The PDK used here is ASAP7 with modified .lib files: the timing, capacitance and power values were changed, while the .lef, .gds and wire RC files are unchanged. All results below are for the modified .lib, and differ from what the original PDK gives.

**src/rtl/sync_frame_tx.sv**
```systemverilog
// sync_frame_tx: serial frame transmitter. Each word goes out as 1001 sync, then payload MSB first, then optional even parity.
// Latency: the first sync bit appears the cycle after the accepting edge, and the last bit appears L = 4+DATA_W+PARITY_EN cycles after that edge.
// Backpressure: tx_ready is high in IDLE and on the last bit of a frame, so frames can run back to back with no gap.
// Ports: clk/rst (async active-high); tx_data/tx_valid/tx_ready input handshake;
//        dout/dout_en serial output; busy while a frame runs; frame_done on the last bit.
module sync_frame_tx #(
  parameter int DATA_W    = 8,
  parameter int PARITY_EN = 0
) (
  input  logic              clk,
  input  logic              rst,
  input  logic [DATA_W-1:0] tx_data,
  input  logic              tx_valid,
  output logic              tx_ready,
  output logic              dout,
  output logic              dout_en,
  output logic              busy,
  output logic              frame_done
);

  // The counter must reach 3 in SYNC even for very narrow payloads.
  localparam int CW_RAW = $clog2(DATA_W + 1);
  localparam int CW     = (CW_RAW < 2) ? 2 : CW_RAW;

  typedef enum logic [1:0] {S_IDLE, S_SYNC, S_DATA, S_PAR} state_t;

  state_t            state, nxt_state;
  logic [CW-1:0]     cnt, nxt_cnt;
  logic [DATA_W-1:0] shreg, nxt_shreg;
  logic              par, nxt_par;
  logic              take, at_last, nxt_last, nxt_dout;

  function automatic logic is_last(state_t s, logic [CW-1:0] c);
    is_last = (s == S_PAR) ||
              ((s == S_DATA) && (c == CW'(DATA_W - 1)) && (PARITY_EN == 0));
  endfunction

  always_comb begin
    nxt_state = state;
    nxt_cnt   = cnt;
    nxt_shreg = shreg;
    nxt_par   = par;
    take      = tx_valid && tx_ready;
    at_last   = is_last(state, cnt);

    case (state)
      S_SYNC: begin
        if (cnt == CW'(3)) begin
          nxt_state = S_DATA;
          nxt_cnt   = '0;
        end else begin
          nxt_cnt = cnt + CW'(1);
        end
      end
      S_DATA: begin
        // The current payload bit is always the MSB of the shift register.
        nxt_shreg = shreg << 1;
        if (cnt == CW'(DATA_W - 1)) begin
          nxt_state = (PARITY_EN != 0) ? S_PAR : S_IDLE;
          nxt_cnt   = '0;
        end else begin
          nxt_cnt = cnt + CW'(1);
        end
      end
      default: ;
    endcase

    // From IDLE or the last frame bit, either load a new word or stay idle.
    if ((state == S_IDLE) || at_last) begin
      nxt_cnt = '0;
      if (take) begin
        nxt_state = S_SYNC;
        nxt_shreg = tx_data;
        nxt_par   = ^tx_data;
      end else begin
        nxt_state = S_IDLE;
      end
    end

    // Output values for the next cycle are derived from the next state so the
    // ports can be driven straight from flops.
    case (nxt_state)
      S_SYNC:  nxt_dout = (nxt_cnt == '0) || (nxt_cnt == CW'(3));
      S_DATA:  nxt_dout = nxt_shreg[DATA_W-1];
      S_PAR:   nxt_dout = nxt_par;
      default: nxt_dout = 1'b0;
    endcase
    nxt_last = is_last(nxt_state, nxt_cnt);
  end

  always_ff @(posedge clk or posedge rst) begin
    if (rst) begin
      state      <= S_IDLE;
      cnt        <= '0;
      shreg      <= '0;
      par        <= 1'b0;
      dout       <= 1'b0;
      dout_en    <= 1'b0;
      busy       <= 1'b0;
      frame_done <= 1'b0;
      tx_ready   <= 1'b0;
    end else begin
      state      <= nxt_state;
      cnt        <= nxt_cnt;
      shreg      <= nxt_shreg;
      par        <= nxt_par;
      dout       <= nxt_dout;
      dout_en    <= (nxt_state != S_IDLE);
      busy       <= (nxt_state != S_IDLE);
      frame_done <= nxt_last;
      tx_ready   <= (nxt_state == S_IDLE) || nxt_last;
    end
  end

endmodule

```
**config.mk**
```make
export PLATFORM = asap7
export DESIGN_NAME = sync_frame_tx
export DESIGN_NICKNAME = d
export VERILOG_FILES = /design/src/rtl/sync_frame_tx.sv
export SDC_FILE = /design/constraint.sdc
export NUM_CORES = 1
export LEC_CHECK = 0
export ABC_AREA = 1
export BC_NLDM_LIB_FILES = /design/modified/asap7sc7p5t_AO_RVT_FF_nldm_211120.lib /design/modified/asap7sc7p5t_INVBUF_RVT_FF_nldm_220122.lib /design/modified/asap7sc7p5t_OA_RVT_FF_nldm_211120.lib /design/modified/asap7sc7p5t_SIMPLE_RVT_FF_nldm_211120.lib /design/modified/asap7sc7p5t_SEQ_RVT_FF_nldm_220123.lib
export BUFFER_PORTS_ARGS = -buffer_cell BUFx2_ASAP7_75t_R
export CORE_MARGIN = 2
export CORE_UTILIZATION = 51
export CORNER = BC
export CTS_CLUSTER_DIAMETER = 30
export CTS_CLUSTER_SIZE = 12
export DETAILED_ROUTE_END_ITERATION = 16
export PLACE_DENSITY_LB_ADDON = 0.3
export SYNTH_ARGS = -nofsm -noshare
export SYNTH_HDL_FRONTEND = slang
export SYNTH_SLANG_ARGS = --single-unit
```
**constraint.sdc**
```tcl
# times in ps, capacitances in fF
create_clock -name clk -period 180 [get_ports clk]
set_input_delay 9 -clock clk [delete_from_list [all_inputs] [get_ports clk]]
set_output_delay 9 -clock clk [all_outputs]
set_load 0.5 [all_outputs]
```
**asap7_excerpts/config.mk**
```make
# Some lines of asap7/config.mk
# The design's config.mk overrides what is set with ?=.
export DONT_USE_CELLS          = *x1p*_ASAP7* *xp*_ASAP7*
export DONT_USE_CELLS          += SDF* ICG*
export PLACE_DENSITY ?= 0.60
export MIN_ROUTING_LAYER       ?= M2
export MIN_CLK_ROUTING_LAYER   ?= M4
export MAX_ROUTING_LAYER       ?= M7
```
**asap7_excerpts/tech.lef**
```lef
# Some lines of asap7/lef/asap7_tech_1x_201209.lef
LAYER M2
  TYPE ROUTING ;
  DIRECTION HORIZONTAL ;
  WIDTH 0.018 ;
  PITCH 0.045 0.036 ;
END M2
LAYER M3
  TYPE ROUTING ;
  DIRECTION VERTICAL ;
  PITCH 0.036 ;
  WIDTH 0.018 ;
END M3
LAYER M4
  TYPE ROUTING ;
  DIRECTION HORIZONTAL ;
  PITCH 0.048 ;
  WIDTH 0.024 ;
END M4
LAYER M5
  TYPE ROUTING ;
  DIRECTION VERTICAL ;
  PITCH 0.048 ;
  WIDTH 0.024 ;
END M5
LAYER M6
  TYPE ROUTING ;
  DIRECTION HORIZONTAL ;
  PITCH 0.064 ;
  WIDTH 0.032 ;
END M6
LAYER M7
  TYPE ROUTING ;
  DIRECTION VERTICAL ;
  PITCH 0.064 ;
  WIDTH 0.032 ;
  TYPE ROUTING ;
  DIRECTION VERTICAL ;
END M7
# Some lines of asap7/lef/asap7sc7p5t_28_R_1x_220121a.lef
SITE asap7sc7p5t
  CLASS CORE ;
  SIZE 0.054 BY 0.270 ;
END asap7sc7p5t
```
**asap7_excerpts/setRC.tcl**
```tcl
# Some lines of asap7/setRC.tcl
# kohm/um and fF/um, for estimates until the routed wires are extracted.
set_layer_rc -layer M2 -resistance 4.62311E-02 -capacitance 1.84542E-01
set_layer_rc -layer M3 -resistance 3.63251E-02 -capacitance 1.53955E-01
set_layer_rc -layer M4 -resistance 2.03083E-02 -capacitance 1.89434E-01
set_layer_rc -layer M5 -resistance 1.93005E-02 -capacitance 1.71593E-01
set_layer_rc -layer M6 -resistance 1.18619E-02 -capacitance 1.76146E-01
set_layer_rc -layer M7 -resistance 1.25311E-02 -capacitance 1.47030E-01
set_wire_rc -signal -resistance 3.23151E-02 -capacitance 1.73323E-01
set_wire_rc -clock -resistance 5.13971E-02 -capacitance 1.44549E-01
```
**asap7_excerpts/modified/cells.lib**
```liberty
/* Modified .lib (not the original ASAP7 values) */
/* An excerpt, not the whole library; the values are the modified ones that the flow read. Cells:
   for some kinds of gate, the type with the most instances after synthesis (run 1). Some cells of
   the worst setup path after layout (run 1) are included. Some of that path's arcs have their delay
   table, with only the index points near the path's slews and loads. Where several tables fit an
   arc's edges, the slowest sets its delay; tables that set no delay on this path are left out.
   Further tables are examples, with their first few index points only. Units and nominal
   conditions, the same in each file, are given once. Other cells, attributes and tables are
   omitted. */
/* /design/modified/asap7sc7p5t_AO_RVT_FF_nldm_211120.lib (modified) */
library (asap7sc7p5t_AO_RVT_FF_nldm_211120) {
  delay_model : table_lookup;
  capacitive_load_unit (1,ff);
  leakage_power_unit : "1pW";
  time_unit : "1ps";
  voltage_unit : "1V";
  nom_voltage : 0.77;
  lu_table_template (delay_template_7x7_x1) {
    variable_1 : input_net_transition;
    variable_2 : total_output_net_capacitance;
  }
  cell (AO21x1_ASAP7_75t_R) {
    area : 0.08748;
    leakage_power () {
      value : 170.591;
    }
    pin (Y) {
      direction : output;
      function : "(A1 * A2) + (B)";
      timing () {
        related_pin : "A1";
        timing_sense : positive_unate;
        timing_type : combinational;
        cell_rise (delay_template_7x7_x1) {
          index_1 ("5, 10");
          index_2 ("0.72, 1.44");
          values ( \
            "16.6124, 19.6771", \
            "17.7953, 20.8649" \
          );
        }
      }
    }
    pin (A1) {
      direction : input;
      capacitance : 0.73781;
    }
    pin (A2) {
      direction : input;
      capacitance : 0.754666;
    }
    pin (B) {
      direction : input;
      capacitance : 0.755011;
    }
  }
}
/* /design/modified/asap7sc7p5t_INVBUF_RVT_FF_nldm_220122.lib (modified) */
library (asap7sc7p5t_INVBUF_RVT_FF_nldm_211120) {
  lu_table_template (delay_template_7x7_x1) {
    variable_1 : input_net_transition;
    variable_2 : total_output_net_capacitance;
  }
  cell (BUFx3_ASAP7_75t_R) {
    area : 0.08748;
    pin (Y) {
      direction : output;
      function : "A";
      timing () {
        related_pin : "A";
        timing_sense : positive_unate;
        timing_type : combinational;
        cell_fall (delay_template_7x7_x1) {
          index_1 ("10, 20, 40");
          index_2 ("1.44, 2.88, 5.76, 11.52");
          values ( \
            "13.2376, 14.7848, 17.386, 21.9936", \
            "16.1986, 17.742, 20.3482, 24.9681", \
            "20.5986, 22.2658, 24.9875, 29.6983" \
          );
        }
      }
    }
    pin (A) {
      direction : input;
      capacitance : 0.748994;
    }
  }
  cell (BUFx6f_ASAP7_75t_R) {
    area : 0.1458;
    leakage_power () {
      value : 524.469;
    }
    pin (Y) {
      direction : output;
      function : "A";
    }
    pin (A) {
      direction : input;
      capacitance : 1.43981;
    }
  }
  cell (INVx1_ASAP7_75t_R) {
    area : 0.04374;
    leakage_power () {
      value : 46.6412;
    }
    pin (Y) {
      direction : output;
      function : "!A";
    }
    pin (A) {
      direction : input;
      capacitance : 0.74525;
    }
  }
  cell (INVx2_ASAP7_75t_R) {
    area : 0.05832;
    pin (Y) {
      direction : output;
      function : "!A";
      timing () {
        related_pin : "A";
        timing_sense : negative_unate;
        timing_type : combinational;
        cell_rise (delay_template_7x7_x1) {
          index_1 ("5, 10, 20, 40, 80");
          index_2 ("1.44, 2.88, 5.76, 11.52");
          values ( \
            "5.52701, 7.72369, 12.0951, 20.6573", \
            "7.09352, 9.63808, 13.9334, 22.5592", \
            "9.33261, 12.7271, 17.898, 26.5199", \
            "12.4051, 16.8947, 23.9109, 34.288", \
            "16.659, 22.7855, 32.1294, 46.169" \
          );
        }
      }
    }
    pin (A) {
      direction : input;
      capacitance : 1.43929;
    }
  }
}
/* /design/modified/asap7sc7p5t_OA_RVT_FF_nldm_211120.lib (modified) */
library (asap7sc7p5t_OA_RVT_FF_nldm_211120) {
  lu_table_template (delay_template_7x7_x1) {
    variable_1 : input_net_transition;
    variable_2 : total_output_net_capacitance;
  }
  power_lut_template (power_template_7x7_x1) {
    variable_1 : input_transition_time;
    variable_2 : total_output_net_capacitance;
  }
  cell (OAI21x1_ASAP7_75t_R) {
    area : 0.11664;
    leakage_power () {
      value : 135.53;
    }
    pin (Y) {
      direction : output;
      function : "(!A1 * !A2) + (!B)";
      timing () {
        related_pin : "B";
        timing_sense : negative_unate;
        timing_type : combinational;
        when : "(!A1 * A2)";
        cell_fall (delay_template_7x7_x1) {
          index_1 ("5, 10, 20, 40");
          index_2 ("2.88, 5.76, 11.52");
          values ( \
            "10.2377, 15.7146, 26.5293", \
            "11.5598, 17.0741, 27.8946", \
            "14.3194, 19.916, 30.6929", \
            "18.1957, 25.21, 36.4985" \
          );
        }
      }
      internal_power () {
        related_pin : "B";
        when : "(!A1 * A2)";
        rise_power (power_template_7x7_x1) {
          index_1 ("5, 10");
          index_2 ("0.72, 1.44");
          values ( \
            "0.443848, 0.45243", \
            "0.433566, 0.438744" \
          );
        }
      }
    }
    pin (A1) {
      direction : input;
      capacitance : 1.01615;
    }
    pin (A2) {
      direction : input;
      capacitance : 0.884714;
    }
    pin (B) {
      direction : input;
      capacitance : 1.13069;
    }
  }
}
/* /design/modified/asap7sc7p5t_SIMPLE_RVT_FF_nldm_211120.lib (modified) */
library (asap7sc7p5t_SIMPLE_RVT_FF_nldm_250407) {
  lu_table_template (delay_template_7x7) {
    variable_1 : input_net_transition;
    variable_2 : total_output_net_capacitance;
  }
  power_lut_template (power_template_7x7) {
    variable_1 : input_transition_time;
    variable_2 : total_output_net_capacitance;
  }
  cell (AND2x2_ASAP7_75t_R) {
    area : 0.08748;
    cell_leakage_power : 149.879;
    leakage_power () {
      value : 149.879;
    }
    pin (Y) {
      direction : output;
      function : "(A * B)";
      timing () {
        related_pin : "A";
        timing_sense : positive_unate;
        timing_type : combinational;
        cell_fall (delay_template_7x7) {
          index_1 ("5, 10, 20");
          index_2 ("1.44, 2.88, 5.76");
          values ( \
            "21.4439, 24.7154, 30.2764", \
            "23.9102, 27.1818, 32.7496", \
            "28.7328, 32.006, 37.5797" \
          );
        }
      }
    }
    pin (A) {
      direction : input;
      capacitance : 0.63339;
    }
    pin (B) {
      direction : input;
      capacitance : 0.646252;
    }
  }
  cell (NAND2x1_ASAP7_75t_R) {
    area : 0.08748;
    cell_leakage_power : 142.394;
    leakage_power () {
      value : 142.394;
    }
    pin (Y) {
      direction : output;
      function : "(!A) + (!B)";
      timing () {
        related_pin : "B";
        timing_sense : negative_unate;
        timing_type : combinational;
        cell_rise (delay_template_7x7) {
          index_1 ("5, 10");
          index_2 ("1.44, 2.88");
          values ( \
            "11.5538, 17.0653", \
            "13.7838, 19.3074" \
          );
        }
      }
    }
    pin (A) {
      direction : input;
      capacitance : 0.830815;
    }
    pin (B) {
      direction : input;
      capacitance : 0.832023;
    }
  }
  cell (NOR2x1_ASAP7_75t_R) {
    area : 0.08748;
    cell_leakage_power : 82.1125;
    leakage_power () {
      value : 82.1125;
    }
    pin (Y) {
      direction : output;
      function : "(!A * !B)";
      timing () {
        related_pin : "B";
        timing_sense : negative_unate;
        timing_type : combinational;
        cell_fall (delay_template_7x7) {
          index_1 ("20, 40, 80");
          index_2 ("0.72, 1.44");
          values ( \
            "7.04823, 9.1412", \
            "8.89296, 11.6135", \
            "11.3334, 14.9127" \
          );
        }
      }
      internal_power () {
        related_pin : "B";
        rise_power (power_template_7x7) {
          index_1 ("5, 10, 20");
          index_2 ("0.72, 1.44");
          values ( \
            "0.483705, 0.494883", \
            "0.471276, 0.480547", \
            "0.46908, 0.473784" \
          );
        }
      }
    }
    pin (A) {
      direction : input;
      capacitance : 1.23107;
    }
    pin (B) {
      direction : input;
      capacitance : 1.24773;
    }
  }
  cell (TIEHIx1_ASAP7_75t_R) {
    area : 0.04374;
    cell_leakage_power : 1.21078;
    leakage_power () {
      value : 1.21078;
    }
    pin (H) {
      direction : output;
      function : "1";
    }
  }
  cell (XOR2x2_ASAP7_75t_R) {
    area : 0.16038;
    cell_leakage_power : 162.452;
    leakage_power () {
      value : 162.452;
    }
    pin (Y) {
      direction : output;
      function : "(A * !B) + (!A * B)";
      timing () {
        related_pin : "A";
        timing_sense : non_unate;
        timing_type : combinational;
        cell_rise (delay_template_7x7) {
          index_1 ("5, 10");
          index_2 ("1.44, 2.88");
          values ( \
            "26.9915, 30.0124", \
            "28.7061, 31.7317" \
          );
        }
      }
    }
    pin (A) {
      direction : input;
      capacitance : 0.936076;
    }
    pin (B) {
      direction : input;
      capacitance : 1.01684;
    }
  }
}
/* /design/modified/asap7sc7p5t_SEQ_RVT_FF_nldm_220123.lib (modified) */
library (asap7sc7p5t_SEQ_RVT_FF_nldm_220123) {
  lu_table_template (delay_template_7x7) {
    variable_1 : input_net_transition;
    variable_2 : total_output_net_capacitance;
  }
  power_lut_template (passive_power_template_7x1) {
    variable_1 : input_transition_time;
  }
  cell (DFFASRHQNx1_ASAP7_75t_R) {
    area : 0.37908;
    leakage_power () {
      value : 297.447;
    }
    pin (QN) {
      direction : output;
      function : "IQN";
      timing () {
        related_pin : "CLK";
        timing_sense : non_unate;
        timing_type : rising_edge;
        cell_fall (delay_template_7x7) {
          index_1 ("10, 20, 40");
          index_2 ("2.88, 5.76, 11.52");
          values ( \
            "39.6015, 47.4984, 60.2373", \
            "41.9013, 49.7986, 62.5352", \
            "45.2941, 53.1978, 65.9423" \
          );
        }
      }
    }
    pin (CLK) {
      direction : input;
      capacitance : 0.493089;
      internal_power () {
        when : "(!D * !RESETN * !SETN * !QN)";
        rise_power (passive_power_template_7x1) {
          index_1 ("5, 10, 20");
          values ( \
            "0.42147, 0.415372, 0.409465" \
          );
        }
      }
    }
    pin (D) {
      direction : input;
      capacitance : 0.61096;
    }
    pin (RESETN) {
      direction : input;
      capacitance : 0.786851;
    }
    pin (SETN) {
      direction : input;
      capacitance : 1.14117;
    }
    ff (IQN,IQNN) {
      clear : "!SETN";
      clocked_on : "CLK";
      next_state : "!D";
      preset : "!RESETN";
    }
  }
}
```
# results with the modified .lib
==> Word level (Yosys, flattened, before mapping) <==
Cells that the tools add are included.
{ "word_totals": {"out_inout_bits": 5, "elab_cells": 47, "register_bits": 19} }
{ "classes": {"n_reduce_logical": 13, "n_addsub": 1, "mux": 15, "n_eq_ne": 10} }
{ "op_table": {"columns": ["operator", "count"], "rows": [
  ["$mux 8", 3],
  ["$mux 4", 3],
  ["$eq 2x2->1 const B", 4],
  ["$eq 4x2->1 const B", 2],
  ["$eq 4x3->1 const B", 2],
  ["$pmux 4 s2", 1],
  ["$reduce_xor 8->1", 1],
  ["$mux 2", 3],
  ["$logic_or 1x1->1", 5],
  ["$add 4x1->4 const B", 1],
  ["$eq 2x1->1 const B", 2],
  ["$logic_not 2->1", 2],
  ["$logic_not 4->1", 1],
  ["$pmux 2 s2", 1],
  ["$logic_and 1x1->1", 3],
  ["$mux 1", 3],
  ["$pmux 1 s3", 1],
  ["$reduce_bool 2->1", 1]
]} }

==> Longest topological paths before layout <==
Gate-level depths: netlist (run 1).
{ "depth": {"depth_word": 9, "depth_mapped": 9, "depth_no_buf": 9} }

==> Worst setup path after synthesis (run 1) <==
OpenSTA, ideal clock, no wires.
{ "synth_path": {"kind": "register to register", "startpoint": "register cnt[0]", "endpoint": "register shreg[1]", "arrival_ps": 162.5, "slack_ps": 5.0, "setup_time_ps": 12.4, "period_less_slack_ps": 175.0, "required_ps": 167.6, "n_path_buf": 1, "stages_incl_launch_ff": 10, "path_cell_list": "DFFASRHQNx1 > NOR2x2 > INVx3 > NOR2x2 > OAI21x1 > NOR2x2 > BUFx6f > NOR2x2 > INVx3 > OAI21x1"} }
{ "synth_between": {"elab_chain_len": 5} }
{ "synth_lines": {"columns": ["item", "line_no", "source"], "rows": [
  ["start, declared", "28", "logic [CW-1:0] cnt, nxt_cnt;"],
  ["start signal, assigned", "104", "cnt <= nxt_cnt;"],
  ["$eq 4x3->1", "35", "((s == S_DATA) && (c == CW'(DATA_W - 1)) && (PARITY_EN == 0));"],
  ["$logic_and 1x1->1", "35", null],
  ["$logic_or 1x1->1", "34", "is_last = (s == S_PAR) ||"],
  ["$logic_or 1x1->1", "69", "if ((state == S_IDLE) || at_last) begin"],
  ["$mux 8", "69", null],
  ["end signal, assigned", "105", "shreg <= nxt_shreg;"],
  ["end, declared", "29", "logic [DATA_W-1:0] shreg, nxt_shreg;"]
]} }
No other way between the ends.

==> Worst setup path in the final report (run 1) <==
{ "layout_path": {"startpoint": "register state[1]", "endpoint": "register frame_done"} }
{ "layout_between": {"elab_chain_len": 8, "elab_cells_between_ends": 18} }
{ "layout_lines": {"columns": ["item", "line_no", "source"], "rows": [
  ["start, declared", "27", "state_t state, nxt_state;"],
  ["start signal, assigned", "103", "state <= nxt_state;"],
  ["$eq 2x2->1", "35, 46", null],
  ["$logic_and 1x1->1", "35", null],
  ["$logic_or 1x1->1", "34", null],
  ["$logic_or 1x1->1", "69", null],
  ["$mux 4 / $mux 2 (equally long branches)", "69", null],
  ["$eq 4x3->1 / $eq 2x2->1 (equally long branches)", "35", null],
  ["$logic_and 1x1->1", "35", null],
  ["$logic_or 1x1->1 (*)", "34", null],
  ["via nxt_last", "31", "logic take, at_last, nxt_last, nxt_dout;"],
  ["end signal, assigned", "110", "frame_done <= nxt_last;"],
  ["end, declared", "18", "output logic frame_done"]
]} }
Mark *: on every way through the listed nets, which the timed path passes. The rest lies on a longest branch.

==> The excerpt's cells in the synthesized netlist (run 1) <==
{ "synth_cell_usage": {"columns": ["cell_type", "count", "total_area_um2"], "rows": [
  ["NOR2x1", 24, 2.100],
  ["INVx1", 20, 0.875],
  ["DFFASRHQNx1", 18, 6.823],
  ["OAI21x1", 13, 1.516],
  ["INVx2", 4, 0.233],
  ["AND2x2", 3, 0.262],
  ["AO21x1", 3, 0.262],
  ["NAND2x1", 3, 0.262],
  ["XOR2x2", 1, 0.160],
  ["BUFx6f", 1, 0.146],
  ["BUFx3", 1, 0.087],
  ["TIEHIx1", 1, 0.044],
  ["types not in the excerpt (10)", 29, 3.732],
  ["all cells", 121, 16.505]
]} }

==> Worst setup path after layout (run 1), arc by arc <==
Extracted parasitics: loads include the wires, and delays are computed at the effective capacitance, not at the whole load.
{ "layout_path_start": {"kind": "register to register", "launch_clock_arrival_ps": 31.6} }
{ "layout_path_arcs": {"columns": ["cell_type", "arc", "edge_in_out", "input_wire_delay_ps", "input_slew_ps", "fanout", "output_load_fF", "arc_delay_ps"], "rows": [
  ["DFFASRHQNx1", "CLK->QN", "rise->fall", 0.0, 21.4, 2, 4.45, 46.1],
  ["INVx2", "A->Y", "fall->rise", 0.6, 30.1, 2, 3.46, 16.0],
  ["NOR2x2", "B->Y", "rise->fall", 0.3, 20.1, 5, 4.28, 10.7],
  ["INVx2", "A->Y", "fall->rise", 0.4, 13.4, 4, 4.31, 12.8],
  ["OAI21x1", "B->Y", "rise->fall", 0.2, 18.2, 2, 3.43, 14.8],
  ["BUFx3", "A->Y", "fall->fall", 0.2, 20.2, 4, 3.59, 18.3],
  ["NAND2x1", "B->Y", "fall->rise", 0.3, 9.5, 2, 2.41, 17.2],
  ["NOR2x1", "B->Y", "rise->fall", 0.1, 27.6, 2, 1.43, 10.0],
  ["AND2x2", "A->Y", "fall->fall", 0.1, 12.5, 1, 0.64, 23.3]
]} }
{ "layout_capture": {"arrival_ps": 203.0, "required_ps": 207.8, "slack_ps": 4.8} }

# results with the modified .lib
==> results.yml, run 1 <==
timing:
  drv_slew: 0
  whs_ps: -0.01452
  worst_slew_pin_slew_ps: 121.8
  max_slew_margin_pct: 61.94
  skew_ps: 2.801
  hold_viol_final: 1
  setup_tns_ps: 0
  timing.fmax_mhz: 5707
  fin_crit_ps: 175.2
  finalSetupViolCount: 0
  min_period_over_period_pct: 97.34
  rsz0062_at_grt: "false"
detailed_routing:
  dr.pass1.iters: 3
  via_per_inst: 5.249
  drtIter0Drc: 17
  post_drt_wl_per_cell_um: 1.321
  wirelength_um: 276
  postRouteAntennaNets: 0
  drc: 0
  vias: 1097
status:
  status: "complete, but fails checks"
  violations: "hold timing"
placed_design:
  io_buffers: 15
  gp_congestion: 0.4847
  dp_hpwl_um: 231.9
finish:
  drive_gt1_share_pct: 35.50
  antenna_cells: 0
  fin_util_pct: 68.46
  syn_to_final_growth_pct: 25.79
  nets: 182
grt:
  grt_max_degree: 19
  grt_usage_pct: 3.868
  grt-ovfl-total: 0
  grt_pass1_wl_um: 458
  grt_pass1_vias: 1047
critical_path:
  cp_cell_sequence: "INVx2 > NOR2x2 > INVx2 > OAI21x1 > BUFx3 > NAND2x1 > NOR2x1 > AND2x2"
  arrival_ps: 203
  crit_type: "reg2reg"
  r2r-end: "frame_done"
  crit_start: "state[1]"
  required_ps: 208
  r2r_slack_ps: 5
  max_stage_delay_ps: 46
  cp_slowest_cell: "DFFASRHQNx1"
  critPathCaptureType: "register"
  reg2reg_depth: 8
  r2r-start: "state[1]"
  crit_top_cell: "INVx2"
  crit_path_start_kind: "register"
  critPathTopFamily: "simple AND/OR/NAND/NOR gates"
  timing.critical_path.buf_inv: 3
  crit_path_max_fanout: 5
floorplan:
  pin_count: 16
  die-area_sq_um: 93.86
  dieHeight_um: 9.688
  core-area_sq_um: 30.33
  num_rows: 20
  die_w_um: 9.688
  initial_core_util_pct: 54.43
logic_synthesis:
  syn_inst: 121
  synth.area.top_cells: "DFFASRHQNx1 (41%), NOR2x1 (13%), OAI21x1 (9.2%)"
  synth_warnings: 1
  synth-seq-cells: 18
  synth_top_area_share_pct: 41.34
  synthAdderAreaFrac_pct: 0
  synth_compound_area_share_pct: 16.25
  ys_seq_area_share_pct: 41.34
  synthSimpleGateAreaFrac_pct: 30.83
  netlist_area_sq_um: 16.51
  synth_comb_area_leader: "simple AND/OR/NAND/NOR gates"
  syn_avg_cell_area_sq_um: 0.1364
  synth_xor_area_share_pct: 0.9717
  synth.distinct_cells: 22
  yosys.area.top_type: "DFFASRHQNx1"
clock_network:
  insertion_delay_ps: 32
  clkSlewWorstSetupHoldPaths_ps: 21
  clockBufferDepth: 2
  cts_sinks: 18
  cts_tree: "built"
  clockRootBuffer: "BUFx2"
  htreeDepth: 1
  cts-buffers-inserted: 3
min_path:
  min-delay-start: "tx_data[2]"
  holdPathStages: 5
  worst_hold_path_type: "in2reg"
  min_to: "shreg[2]"
power:
  pwr_density_cell_nw_per_um2: 40640
  leakagePower_nw: 16.22
  peakVddDrop_mv: 19.98
run:
  drv_cap: 0
==> Yosys cell counts (all sizes together) <==
master / number
AND2: 3
AO21: 4
BUF: 3
DFFASRHQN: 18
INV: 28
NAND2: 4
NAND3: 1
NOR2: 30
NOR3: 8
OA21: 3
OA211: 3
OAI21: 13
OAI22: 1
TIEHI: 1
XOR2: 1
==> flip-flops by register name (all words and copies together), names as in the netlist <==
signal and cells:
shreg 8, cnt 4, state 2, busy 1
dout 1, frame_done 1, tx_ready 1
==> power by group <==
group | switching [mW] | leakage (nW) | total (mW) | internal [mW]
combinational | 0.243 | 12.8 | 0.430 | 0.187
sequential | 0.0549 | 3.14 | 0.345 | 0.290
clock | 0.0442 | 0.262 | 0.0689 | 0.0247
==> cells in the final DEF, fill, tap and decap left out, types with 4 or more instances in the layout <==
cell type,n
INVx1,20
INVx2,4
NOR2x2,6
BUFx3,11
OAI21x1,13
BUFx2,23
NOR2x1,24
TIEHIx1,18
NOR3x1,8
DFFASRHQNx1,18
==> worst register-to-register path, stage by stage, from the launching register on <==
cell         delay [ps]
DFFASRHQNx1          46
INVx2                17
NOR2x2               11
INVx2                13
OAI21x1              15
BUFx3                19
NAND2x1              18
NOR2x1               10
AND2x2               23
==> worst max-delay path by stage <==
stage / endpoint / cells after the start / slack [ps]
final: frame_done / 8 / 5
after global routing: tx_ready / 8 / 0.6
after CTS: shreg[1] / 9 / 3
after detailed placement: shreg[1] / 9 / 6
after global placement: shreg[1] / 9 / 8
after floorplan: shreg[1] / 9 / 5
==> cells by family (layout without fill, tap and decap cells) <==
family / count (synthesis) / after routing
other: 1 / 18
flip-flops: 18 / 18
XOR/XNOR: 1 / 1
buffers and inverters: 31 / 62
AND/OR/NAND/NOR: 46 / 46
AO/OA/AOI/OAI: 24 / 24
==> repair_timing <==
| action | 4_1_cts | 5_1_grt |
|---|---|---|
| setup buffers | 0 | 3 |
| resized for setup | 0 | 1 |
| setup endpoints to repair | 0 | 8 |
| hold buffers | 5 | 0 |
| hold endpoints to repair | 4 | 0 |
==> stage by stage <==
step | std cells | worst slack (ps) | power (mW) | area [sq um] | hold WS [ps]
final | 209 | 4.781 | 0.8438 | 20.76 | -0.01452
after global routing | 209 | 0.6492 | 0.8746 | 20.76 | 0.2588
after CTS | 206 | 2.891 | 0.8364 | 20.48 | 0.02866
after detailed placement | 198 | 6.381 | 0.7697 | 19.90 | 23.89
after global placement | 198 | 7.942 | 0.7605 | 19.90 | 23.61
after floorplan | 138 | 5.027 | 0.6803 | 17.25 | 11.25
==> metal layers <==
metal  part of all wire, %  vias up  global-route usage [%]  routed length [um]
M7                       0        -                       0                   0
M6                       0        0                       0                   0
M5                     4.3        0                   1.529                  12
M4                     9.4       11                   1.687                  26
M3                      49       41                   7.294                 134
M2                      38      599                   8.426                 104
M1                       -      446                       -                   -
==> final cells by class <==
cell class	instances	area [sq um]
clock buffer	3	0.2187
fill	165	9.564
inverter	28	1.414
multi-input combinational	71	7.932
sequential	18	6.823
tap	40	1.166
tie	18	0.7873
timing repair buffer	31	2.420
Power figures use the tool's default switching activity.
==> run 2, diff against run 1 <==
--- a/config.mk
+++ b/config.mk
@@ -14,6 +14,7 @@
 export CTS_CLUSTER_DIAMETER = 30
 export CTS_CLUSTER_SIZE = 12
 export DETAILED_ROUTE_END_ITERATION = 16
+export HOLD_SLACK_MARGIN = 2.0
 export PLACE_DENSITY_LB_ADDON = 0.3
 export SYNTH_ARGS = -nofsm -noshare
 export SYNTH_HDL_FRONTEND = slang
# results with the modified .lib
==> results.yml, run 2 (same netlist as run 1, synthesis figures left out) <==
status:
  status: "complete, no violations"
finish:
  antenna_cells: 0
  syn_to_final_growth_pct: 27.56
  largest_reg_flops: 8
  design_area_sq_um: 21.05
  nets: 186
  mostFrequentLayoutCells: "BUFx2 (27), NOR2x1 (24), INVx1 (20)"
  drive_gt1_share_pct: 36.99
  n_fill_cell: 161
  layout_commonest_cell: "BUFx2"
  top_register: "shreg"
  largestRegisters: "shreg x8, cnt x4, state x2"
  finalNonFillerCells: 213
timing:
  min_period_over_period_pct: 97.21
  fin_crit_ps: 175.0
  hold_viol_final: 0
  max_slew_margin_pct: 61.87
  setup_tns_ps: 0
  rsz0062_at_grt: "false"
  timing.fmax_mhz: 5715
  whs_ps: 9.738
  worst_slew_pin_slew_ps: 122.0
  finalSetupViolCount: 0
  skew_ps: 2.780
  drv_slew: 0
floorplan:
  die_w_um: 9.688
  die-area_sq_um: 93.86
  initial_core_util_pct: 54.43
  dieHeight_um: 9.688
  num_rows: 20
  core-area_sq_um: 30.33
  pin_count: 16
critical_path:
  cp_slowest_cell: "DFFASRHQNx1"
  required_ps: 208
  crit_path_start_kind: "register"
  crit_path_max_fanout: 5
  cp_cell_sequence: "INVx2 > NOR2x2 > INVx2 > OAI21x1 > BUFx3 > NAND2x1 > NOR2x1 > AND2x2"
  timing.critical_path.buf_inv: 3
  arrival_ps: 203
  max_stage_delay_ps: 46
  crit_type: "reg2reg"
  crit_top_cell: "INVx2"
  critPathCaptureType: "register"
  critPathTopFamily: "simple AND/OR/NAND/NOR gates"
clock_network:
  clockRootBuffer: "BUFx2"
  cts-buffers-inserted: 3
  cts_tree: "built"
  clockBufferDepth: 2
  insertion_delay_ps: 32
  htreeDepth: 1
  cts_sinks: 18
  clkSlewWorstSetupHoldPaths_ps: 22
detailed_routing:
  wirelength_um: 278
  dr.pass1.iters: 3
  vias: 1113
  drc: 0
  drtIter0Drc: 15
  postRouteAntennaNets: 0
  post_drt_wl_per_cell_um: 1.305
  via_per_inst: 5.225
placed_design:
  dpl.cell_count: 198
  gp_congestion: 0.4847
  io_buffers: 15
  dp_hpwl_um: 231.9
  dpl_cell_area_sq_um: 19.90
grt:
  grt_pass1_vias: 1048
  grt_usage_pct: 3.899
  grt-ovfl-total: 0
  grt_pass1_wl_um: 461
  grt_max_degree: 19
min_path:
  worst_hold_path_type: "in2async"
power:
  peakVddDrop_mv: 20.03
  pwr_density_cell_nw_per_um2: 40210
  leakagePower_nw: 16.56
run:
  drv_cap: 0
[run 2: cell types whose count changed in the layout (fill, tap and decap cells not counted)]
cell	change
BUFx2	+4
[run 2: report_power, final]
part / internal, mW / leakage (nW) / switching (mW)
Combinational: 0.189 / 13.2 / 0.244
Clock: 0.0247 / 0.262 / 0.0444
Sequential: 0.290 / 3.14 / 0.0549
Total: 0.503 / 16.6 / 0.343
[run 2: worst paths after layout]
check	start	to	slack (ps)	depth (start not counted)
max	state[1]	frame_done	5	8
min	rst	shreg[0]	10	2
max reg2reg	state[1]	frame_done	5	8
min reg2reg	shreg[6]	shreg[6]	32	1
max in group asynchronous	rst	dout	153	2
min in group clk	tx_data[7]	shreg[7]	11	3
[run 2: timing repair]
item,in CTS,in global routing
gates resized for setup,0,1
endpoints found under the hold margin,8,0
setup buffers,0,3
hold buffers,9,0
setup endpoints to repair,0,8
[run 2: routing by layer]
layer | track usage, % | up-vias | routed length (um)
M1 | - | 454 | -
M2 | 8.505 | 607 | 106
M3 | 7.496 | 41 | 135
M4 | 1.599 | 11 | 24
M5 | 1.439 | 0 | 11
M6 | 0 | 0 | 0
M7 | 0 | - | 0
[run 2: metrics by stage]
stage	setup WS (ps)	total power, mW	utilization (%)
after global routing	0.6492	0.8767	69.42
after detailed placement	6.381	0.7697	65.63
after CTS	2.891	0.8384	68.51
after floorplan	5.027	0.6803	-
final	5.018	0.8465	69.42
after global placement	7.942	0.7605	65.63
[run 2: worst reg2reg max path, stage by stage, from the launching register on]
cell and delay (ps):
DFFASRHQNx1 46, INVx2 17, NOR2x2 11, INVx2 13, OAI21x1 15, BUFx3 18, NAND2x1 18, NOR2x1 10
AND2x2 23
[run 2: final cells by class]
class / count / area [sq um] / share of cell area [%]
repair buffers: 35 / 2.712 / 12.88
multi-input cells: 71 / 7.932 / 37.67
clock buffers: 3 / 0.2187 / 1.039
well taps: 40 / 1.166 / 5.540
tie cells: 18 / 0.7873 / 3.740
flip-flops and latches: 18 / 6.823 / 32.41
inverters: 28 / 1.414 / 6.717
==> run 3, diff against run 2 <==
--- a/config.mk
+++ b/config.mk
@@ -8,6 +8,7 @@
 export ABC_AREA = 1
 export BC_NLDM_LIB_FILES = /design/modified/asap7sc7p5t_AO_RVT_FF_nldm_211120.lib /design/modified/asap7sc7p5t_INVBUF_RVT_FF_nldm_220122.lib /design/modified/asap7sc7p5t_OA_RVT_FF_nldm_211120.lib /design/modified/asap7sc7p5t_SIMPLE_RVT_FF_nldm_211120.lib /design/modified/asap7sc7p5t_SEQ_RVT_FF_nldm_220123.lib
 export BUFFER_PORTS_ARGS = -buffer_cell BUFx2_ASAP7_75t_R
+export CORE_ASPECT_RATIO = 1.4
 export CORE_MARGIN = 2
 export CORE_UTILIZATION = 51
 export CORNER = BC
# results with the modified .lib
==> results.yml, run 3 (same netlist as run 1, synthesis figures left out) <==
finish:
  mostFrequentLayoutCells: "BUFx2 (27), NOR2x1 (24), INVx1 (20)"
  n_fill_cell: 178
  drive_gt1_share_pct: 37.36
  layout_commonest_cell: "BUFx2"
  largest_reg_flops: 8
  largestRegisters: "shreg x8, cnt x4, state x2"
  top_register: "shreg"
  antenna_cells: 0
  syn_to_final_growth_pct: 29.94
  design_area_sq_um: 21.45
  nets: 186
critical_path:
  critPathCaptureType: "register"
  required_ps: 201
  cp_slowest_cell: "DFFASRHQNx1"
  arrival_ps: 191
  crit_type: "reg2reg"
  crit_path_start_kind: "register"
  cp_cell_sequence: "INVx3 > NAND2x2 > NOR2x2 > OAI21x1 > NOR2x2 > BUFx3 > NOR2x2 > INVx3 > OAI21x1"
  max_stage_delay_ps: 42
  timing.critical_path.buf_inv: 3
  crit_path_max_fanout: 7
  critPathTopFamily: "simple AND/OR/NAND/NOR gates"
  crit_top_cell: "NOR2x2"
detailed_routing:
  via_per_inst: 4.793
  vias: 1064
  post_drt_wl_per_cell_um: 1.221
  postRouteAntennaNets: 0
  drtIter0Drc: 35
  wirelength_um: 271
  dr.pass1.iters: 3
  drc: 0
placed_design:
  dpl_cell_area_sq_um: 20.22
  dp_hpwl_um: 226
  gp_congestion: 0.5081
  preCtsSetupSlack_ps: 3.848
  io_buffers: 15
timing:
  finalSetupViolCount: 0
  timing.fmax_mhz: 5887
  hold_viol_final: 0
  fin_crit_ps: 169.9
  drv_slew: 0
  skew_ps: 2.354
  rsz0062_at_grt: "false"
  worst_slew_pin_slew_ps: 119.0
  max_slew_margin_pct: 62.80
  layout_setup_ws_ps: 10.13
  setup_tns_ps: 0
  min_period_over_period_pct: 94.37
clock_network:
  cts-buffers-inserted: 3
  cts_tree: "built"
  insertion_delay_ps: 32
  htreeDepth: 1
  clkSlewWorstSetupHoldPaths_ps: 22
  cts_sinks: 18
  clockRootBuffer: "BUFx2"
  clockBufferDepth: 2
power:
  leakagePower_nw: 16.92
  pwr_density_cell_nw_per_um2: 40760
  peakVddDrop_mv: 13.03
status:
  status: "complete, no violations"
floorplan:
  die-area_sq_um: 94.50
  die_w_um: 8.807
  initial_core_util_pct: 53.60
  num_rows: 24
  dieHeight_um: 10.73
  pin_count: 16
  core-area_sq_um: 30.79
min_path:
  worst_hold_path_type: "in2async"
grt:
  grt-ovfl-total: 0
  grt_max_degree: 19
  grt_pass1_vias: 1096
  grt_pass1_wl_um: 470
  grt_usage_pct: 3.818
run:
  drv_cap: 0
[run 3: cell types whose count changed in the layout (fill, tap and decap cells not counted)]
cell,previous run,this run
INVx3,3,4
BUFx8,0,1
INVx4,1,0
[run 3: stage by stage]
| step | hold WS (ps) | cells | power (mW) | util [%] |
|---|---|---|---|---|
| finish | 8.320 | 222 | 0.8742 | 69.65 |
| global route | 9.154 | 222 | 0.9053 | 69.65 |
| CTS | 10.05 | 220 | 0.8720 | 69.08 |
| floorplan | 11.25 | 138 | 0.6803 | - |
| global placement | 23.61 | 207 | 0.7660 | 65.67 |
| detailed placement | 23.88 | 207 | 0.7736 | 65.67 |
[run 3: repair_timing]
action / in CTS / in global routing
resized for setup: 0 / 0
endpoints found under the hold margin: 8 / 0
setup buffers: 0 / 2
hold buffers: 9 / 0
setup endpoints to repair: 0 / 7
[run 3: power breakdown]
part	switching [mW]	total (mW)	internal, mW
clock	0.0473	0.0987	0.0513
sequential	0.0534	0.343	0.290
combinational	0.243	0.433	0.190
[run 3: metal layers]
layer / global-route usage, % / wire, um / up-vias
M7: 0 / 0 / -
M6: 0 / 0 / 0
M5: 1.636 / 12 / 0
M4: 1.464 / 23 / 12
M3: 8.325 / 143 / 31
M2: 7.023 / 92 / 566
M1: - / - / 455
[run 3: final timing paths]
kind | from | endpoint | slack, ps | depth (start not counted)
max | cnt[2] | shreg[5] | 10 | 9
min | rst | shreg[7] | 8 | 2
max reg2reg | cnt[2] | shreg[5] | 10 | 9
min reg2reg | shreg[6] | shreg[6] | 32 | 1
max in group asynchronous | rst | cnt[0] | 153 | 2
min in group clk | tx_data[7] | shreg[7] | 10 | 3
[run 3: layout make-up]
cell class              count  area, sq um  share of cell area (%)
clock buffers               4       0.3937                   1.835
well taps                  48        1.400                   6.526
inverters                  28        1.400                   6.526
flip-flops and latches     18        6.823                   31.82
repair buffers             35        2.712                   12.64
tie cells                  18       0.7873                   3.671
multi-input cells          71        7.932                   36.98
[run 3: worst register-to-register path, delay by kind of cell (launching register included)]
family | cells | stage delay, ps
simple gates | 4 | 47
buf+inv | 3 | 43
compound gates | 2 | 27
flops | 1 | 42
